$ cat src/rtl/alu_control_mdu.sv
// ALU control decoder with an iterative RV32M multiply/divide unit.
//
// Ports:
//   clk, rst            - single clock, synchronous active-high reset
//   start_i             - execute-stage instruction valid
//   is_immediate_i      - OP-IMM instruction
//   ALU_CO_i            - main-decoder class (00 ld/st, 01 branch, 10 ALU, 11 other)
//   FUNC7_i, FUNC3_i    - instruction function fields
//   rs1_i, rs2_i        - source operands
//   ALU_OP_o            - combinational ALU operation code
//   use_mdu_o           - combinational: fields decode as an M-extension op
//   busy_o              - stall request while an MDU op is accepted or running
//   done_o              - one-cycle pulse, mdu_result_o valid
//   mdu_result_o        - multiply/divide result, held until the next completion
module alu_control_mdu #(
  parameter int XLEN     = 32,
  parameter int ENABLE_M = 1
) (
  input  logic            clk,
  input  logic            rst,
  input  logic            start_i,
  input  logic            is_immediate_i,
  input  logic [1:0]      ALU_CO_i,
  input  logic [6:0]      FUNC7_i,
  input  logic [2:0]      FUNC3_i,
  input  logic [XLEN-1:0] rs1_i,
  input  logic [XLEN-1:0] rs2_i,
  output logic [3:0]      ALU_OP_o,
  output logic            use_mdu_o,
  output logic            busy_o,
  output logic            done_o,
  output logic [XLEN-1:0] mdu_result_o
);

  localparam int CW = $clog2(XLEN);

  localparam logic [3:0] OP_AND = 4'b0000, OP_OR   = 4'b0001, OP_SUM = 4'b0010,
                         OP_EQ  = 4'b0011, OP_SLL  = 4'b0100, OP_SRL = 4'b0101,
                         OP_SRA = 4'b0111, OP_XOR  = 4'b1000, OP_SUB = 4'b1010,
                         OP_GE  = 4'b1100, OP_GEU  = 4'b1101, OP_SLT = 4'b1110,
                         OP_SLTU = 4'b1111;

  typedef enum logic [1:0] {IDLE, MUL, DIV, DONE} state_t;

  state_t              state_q, state_d;
  logic [1:0]          f3_q;
  logic [XLEN-1:0]     rs1_q, a_q;
  logic [2*XLEN-1:0]   acc_q;
  logic [CW-1:0]       cnt_q;
  logic                neg_q, negr_q, dz_q, ovf_q;
  logic [XLEN-1:0]     res_q;

  // ---------------- decode ----------------
  always_comb begin
    use_mdu_o = (ENABLE_M != 0) && (ALU_CO_i == 2'b10) && !is_immediate_i &&
                (FUNC7_i == 7'b0000001);
    ALU_OP_o  = OP_SUM;
    if (!use_mdu_o) begin
      case (ALU_CO_i)
        2'b01: begin
          case (FUNC3_i)
            3'b001:  ALU_OP_o = OP_EQ;
            3'b100:  ALU_OP_o = OP_GE;
            3'b101:  ALU_OP_o = OP_SLT;
            3'b110:  ALU_OP_o = OP_GEU;
            3'b111:  ALU_OP_o = OP_SLTU;
            default: ALU_OP_o = OP_SUB;
          endcase
        end
        2'b10: begin
          case (FUNC3_i)
            3'b000:  ALU_OP_o = (!is_immediate_i && FUNC7_i[5]) ? OP_SUB : OP_SUM;
            3'b001:  ALU_OP_o = OP_SLL;
            3'b010:  ALU_OP_o = OP_SLT;
            3'b011:  ALU_OP_o = OP_SLTU;
            3'b100:  ALU_OP_o = OP_XOR;
            3'b101:  ALU_OP_o = FUNC7_i[5] ? OP_SRA : OP_SRL;
            3'b110:  ALU_OP_o = OP_OR;
            default: ALU_OP_o = OP_AND;
          endcase
        end
        default: ALU_OP_o = OP_SUM;
      endcase
    end
  end

  // ---------------- operand preparation ----------------
  logic            s1, s2, n1, n2;
  logic [XLEN-1:0] m1, m2;

  always_comb begin
    // MUL is treated as signed; its low product half is signedness-independent.
    s1 = FUNC3_i[2] ? ~FUNC3_i[0] : (FUNC3_i[1:0] != 2'b11);
    s2 = FUNC3_i[2] ? ~FUNC3_i[0] : ~FUNC3_i[1];
    n1 = s1 & rs1_i[XLEN-1];
    n2 = s2 & rs2_i[XLEN-1];
    m1 = n1 ? -rs1_i : rs1_i;
    m2 = n2 ? -rs2_i : rs2_i;
  end

  // ---------------- iteration datapath ----------------
  // acc_q holds {high, low}: product/multiplier for MUL, remainder/quotient for DIV.
  logic [XLEN:0]     mul_sum, div_part;
  logic [XLEN-1:0]   div_sub, div_rem;
  logic [2*XLEN-1:0] mul_next, mul_fin, div_next;
  logic              div_ge, cnt_last;
  logic [XLEN-1:0]   mul_res, quo_res, rem_res, div_res, fast_res;

  always_comb begin
    mul_sum  = {1'b0, acc_q[2*XLEN-1:XLEN]} + (acc_q[0] ? {1'b0, a_q} : '0);
    mul_next = {mul_sum, acc_q[XLEN-1:1]};
    mul_fin  = neg_q ? -mul_next : mul_next;
    mul_res  = (f3_q == 2'b00) ? mul_fin[XLEN-1:0] : mul_fin[2*XLEN-1:XLEN];

    div_part = {acc_q[2*XLEN-1:XLEN], acc_q[XLEN-1]};
    div_ge   = (div_part >= {1'b0, a_q});
    // Difference is below the divisor whenever it is kept, so XLEN bits suffice.
    div_sub  = div_part[XLEN-1:0] - a_q;
    div_rem  = div_ge ? div_sub : div_part[XLEN-1:0];
    div_next = {div_rem, acc_q[XLEN-2:0], div_ge};
    quo_res  = neg_q  ? -div_next[XLEN-1:0]      : div_next[XLEN-1:0];
    rem_res  = negr_q ? -div_next[2*XLEN-1:XLEN] : div_next[2*XLEN-1:XLEN];
    div_res  = f3_q[1] ? rem_res : quo_res;

    fast_res = dz_q ? (f3_q[1] ? rs1_q : '1) : (f3_q[1] ? '0 : rs1_q);
    cnt_last = (cnt_q == CW'(XLEN-1));
  end

  // ---------------- FSM ----------------
  always_ff @(posedge clk) begin
    if (rst) state_q <= IDLE;
    else     state_q <= state_d;
  end

  always_comb begin
    state_d = state_q;
    case (state_q)
      IDLE: if (start_i && use_mdu_o) state_d = FUNC3_i[2] ? DIV : MUL;
      MUL:  if (cnt_last) state_d = DONE;
      DIV:  if (dz_q || ovf_q || cnt_last) state_d = DONE;
      default: state_d = IDLE;
    endcase
  end

  always_comb begin
    busy_o = 1'b0;
    done_o = 1'b0;
    case (state_q)
      IDLE:    busy_o = start_i && use_mdu_o;
      MUL,
      DIV:     busy_o = 1'b1;
      default: done_o = 1'b1;
    endcase
  end

  always_ff @(posedge clk) begin
    if (rst) begin
      f3_q   <= '0;
      rs1_q  <= '0;
      a_q    <= '0;
      acc_q  <= '0;
      cnt_q  <= '0;
      neg_q  <= 1'b0;
      negr_q <= 1'b0;
      dz_q   <= 1'b0;
      ovf_q  <= 1'b0;
      res_q  <= '0;
    end else begin
      case (state_q)
        IDLE: begin
          if (start_i && use_mdu_o) begin
            f3_q   <= FUNC3_i[1:0];
            rs1_q  <= rs1_i;
            a_q    <= FUNC3_i[2] ? m2 : m1;
            acc_q  <= {{XLEN{1'b0}}, (FUNC3_i[2] ? m1 : m2)};
            cnt_q  <= '0;
            neg_q  <= n1 ^ n2;
            negr_q <= n1;
            dz_q   <= (rs2_i == '0);
            ovf_q  <= FUNC3_i[2] & ~FUNC3_i[0] & (rs2_i == '1) &
                      (rs1_i == {1'b1, {(XLEN-1){1'b0}}});
          end
        end
        MUL: begin
          acc_q <= mul_next;
          cnt_q <= cnt_q + 1'b1;
          if (cnt_last) res_q <= mul_res;
        end
        DIV: begin
          if (dz_q || ovf_q) begin
            res_q <= fast_res;
          end else begin
            acc_q <= div_next;
            cnt_q <= cnt_q + 1'b1;
            if (cnt_last) res_q <= div_res;
          end
        end
        default: ;
      endcase
    end
  end

  assign mdu_result_o = res_q;

endmodule

$ cat config.mk
export PLATFORM = asap7
export DESIGN_NAME = alu_control_mdu
export DESIGN_NICKNAME = d
export VERILOG_FILES = /design/src/rtl/alu_control_mdu.sv
export SDC_FILE = /design/constraint.sdc
export NUM_CORES = 1
export LEC_CHECK = 0
export BUFFER_PORTS_ARGS = -buffer_cell BUFx2_ASAP7_75t_R
export CAP_MARGIN = 20
export CELL_PAD_IN_SITES_DETAIL_PLACEMENT = 0
export CELL_PAD_IN_SITES_GLOBAL_PLACEMENT = 1
export CORE_MARGIN = 1.5
export CORE_UTILIZATION = 45
export CORNER = BC
export DETAILED_ROUTE_END_ITERATION = 10
export GPL_TIMING_DRIVEN = 0
export PLACE_DENSITY_LB_ADDON = 0.08
export SYNTH_ARGS = -nofsm -noshare
export SYNTH_HDL_FRONTEND = slang
export SYNTH_SLANG_ARGS = --single-unit
$ cat constraint.sdc
# times in ps, capacitances in fF
create_clock -name clk -period 920 [get_ports clk]
set_clock_uncertainty 15 [all_clocks]
set_input_delay 46 -clock clk [delete_from_list [all_inputs] [get_ports clk]]
set_output_delay 46 -clock clk [all_outputs]
set_load 10 [all_outputs]
==> run summary <==
Iter 0 DRT Violations - 935
Clock Latency Late Sink - 67 ps
status - completed
HPWL Detailed - 10.34 mm
H-tree Lvls - 4
P&R area growth vs syn - 8.741%
vias in the first global route - 25190
worst r2r src - acc_q[0]$_SDFFE_PP0P_
commonest non-fill, non-tap cells in the layout - BUFx2, AO21x1, XNOR2x2
Reg area - 50.45 um2
Final Cell Area - 353.7 um2
total CTS buffers - 17
VDD IR max - 7.826 mV
internal power - 2.051 mW
wl on M2 - 4.808 mm
drt total wl - 12.52 mm
Lkg Pwr - 257.7 nW
post-CTS setup buffer count - 0
Mapped Area - 325.3 um2
critical path class - reg2reg
Worst Hold End - dz_q$_SDFFE_PP0P_
# diodes - 0
M3 Routed Length - 5.750 mm
full die area - 893.1 um2
Final Net Count - 3073
top achievable clock speed - 1327 MHz
DR top layer - M6
CTS root buf - BUFx8
Setup TNS - 0 ps
Die Height - 29.88 um
router iterations before antenna repair - 5
commonest non-fill, non-tap cell in the layout - BUFx2
endpoints failing hold - 0
FFs w/ async S/R, synth - 0
Slew Viols, Final - 0
first-pass GRT wire length - 17.04 mm
ratio of final minimum period to clock period - 0.8193
antenna viol nets, final - 0
global-route usage over all layers - 0.1600
Worst Hold Depth - 4
crit start category - register
Tmin final - 753.8 ps
via count - 30950
core region area - 717.4 um2
Hold WS - 6.388 ps
#FFs+latches synth - 173
Top Ports - 119
CTS tree - built
Routed M4 length - 1.633 mm
fillers - 3979
Routability Congestion - 0.6723
reg-to-reg endpoint - mdu_result_o[20]$_SDFFE_PP0P_
Required @ worst endpoint - 967 ps
Power Density - 11720 nW/um2
Netlist cell types - 41
Resize count post-CTS - 0
slack of the worst reg-to-reg path - 166 ps
share of cells above drive strength 1 - 0.4565
Max transition margin - 0.6022
hold_sp - rs2_i[30]
die span in x - 29.88 um
vias per cell - 9.519
Yosys warnings - 1
total global routing overflow - 0
Setup crit end kind - register
largest net degree at the start of global routing - 18
switching share of power - 0.5052
Main synth FF type - DFFHQNx1
placed cell area - 340.9 um2
Least-Margin Pin Slew - 127.3 ps
Clk network pwr share - 0.087
final setup violation count - 0
clock sink total - 173
footprint of the multi-input gates - 250.5 um2
unrepaired setup endpoints after global routing - no
clock slew at reported path FFs - 12 ps
WP data arrival - 801 ps
wire per inst - 3.850 um
Initial Util - 0.4534
DR DRC count - 0
Net Count, Synth - 2879
combinational share of power - 0.811
max cap viols - 0
worst-path maximum fanout - 10
part of the power in registers - 0.102
Sw Pwr - 2.095 mW
worst hold path class - in2reg
port bufs - 115
Cells after Synth - 2797
Rows - 99
Post-Syn Area per Cell - 0.1163 um2
Clock Path Buffers - 2
sequential-to-total area share from yosys stat - 0.1551
reg2reg path depth - 23
area by class of cell:
| cell class | count | area share |
|---|---|---|
| inverter | 153 | 0.01896 |
| clock inverter | 11 | 0.006060 |
| tap | 248 | 0.02045 |
| buffer | 240 | 0.04984 |
| sequential | 173 | 0.1426 |
| multi-input combinational | 2231 | 0.7082 |
| timing repair buffer | 175 | 0.03607 |
| clock buffer | 20 | 0.01781 |
power by group through the flow:
stage,Clock (mW),Combinational [mW],Sequential (mW)
floorplan,0,2.73,0.424
detailed placement,0,3.28,0.432
global placement,0,3.27,0.432
global route,0.370,3.42,0.426
CTS,0.361,3.29,0.423
finish,0.361,3.36,0.423
through the flow:
step	total power [mW]	worst slack, ps	utilization	instances
after detailed placement	3.714	178.6	0.4752	3160
after CTS	4.077	184.4	0.4930	3251
final	4.147	166.2	0.4930	3251
after global placement	3.703	181.7	0.4752	3160
after floorplan	3.150	291.4	-	2797
after global routing	4.211	159.7	0.4930	3251
metal layers:
layer | vias to the layer above | track usage
M3 | 2767 | 0.3092
M4 | 252 | 0.05652
M6 | 0 | 0.001768
M7 | - | 0
M1 | 10560 | -
M2 | 17340 | 0.3859
M5 | 24 | 0.02653
Yosys cell counts (87+ instances only):
master	number	area [um2]
AND2x2	140	12.25
AND3x1	136	11.90
AO21x1	220	19.25
BUFx2	231	16.84
DFFHQNx1	173	50.45
INVx1	152	6.648
NAND2x1	213	18.63
OA211x2	211	24.61
OA21x2	145	14.80
OR2x2	87	7.611
OR3x1	142	12.42
XNOR2x2	218	34.96
cell families (layout without fill, tap and decap cells):
kind of cell             count (synthesis)  after routing  share of synthesized area
AND/OR/NAND/NOR                        992            992                     0.2814
buffers and inverters                  393            599                    0.07482
XOR/XNOR                               275            275                     0.1357
AO/OA/AOI/OAI                          943            943                     0.3440
flip-flops                             173            173                     0.1551
adder cells (fa/ha/maj)                 21             21                   0.008921
critical path, stage by stage, from the launching register on:
cell      delay (ps)
DFFHQNx1          44
BUFx3             24
BUFx2             28
BUFx2             32
BUFx2             36
BUFx2             37
BUFx2             37
NOR2x1            19
FAx1              34
AO21x1            23
AO221x1           28
AO32x1            25
BUFx2             23
NAND3x1           13
AND5x1            46
AND3x1            36
AND5x1            44
AND3x1            34
AO21x1            17
XNOR2x2           25
OA211x2           22
OR4x1             26
AO21x1            20
OA211x2           27
how the worst max path moves through the flow:
stage	startpoint	endpoint	slack (ps)	cells past startpoint
final	acc_q[0]$_SDFFE_PP0P_	mdu_result_o[20]$_SDFFE_PP0P_	166	23
after global routing	acc_q[0]$_SDFFE_PP0P_	mdu_result_o[20]$_SDFFE_PP0P_	160	23
after CTS	acc_q[0]$_SDFFE_PP0P_	mdu_result_o[20]$_SDFFE_PP0P_	184	23
after detailed placement	acc_q[0]$_SDFFE_PP0P_	mdu_result_o[20]$_SDFFE_PP0P_	179	23
after global placement	acc_q[0]$_SDFFE_PP0P_	mdu_result_o[20]$_SDFFE_PP0P_	182	23
after floorplan	acc_q[0]$_SDFFE_PP0P_	mdu_result_o[20]$_SDFFE_PP0P_	291	23
what timing repair did:
| item | CTS | global route |
|---|---|---|
| hold endpoints to repair | 34 | 0 |
| hold buffers | 60 | 0 |
| setup endpoints to repair | 0 | 0 |
registers in the layout, summed over array words and instances, names as in the netlist:
| name | flops |
|---|---|
| mdu_result_o | 32 |
| neg_q | 1 |
| dz_q | 1 |
| cnt_q | 5 |
| f3_q | 2 |
| negr_q | 1 |
| acc_q | 64 |
| state_q | 2 |
| ovf_q | 1 |
| a_q | 32 |
| rs1_q | 32 |
Power figures use the tool's default switching activity.
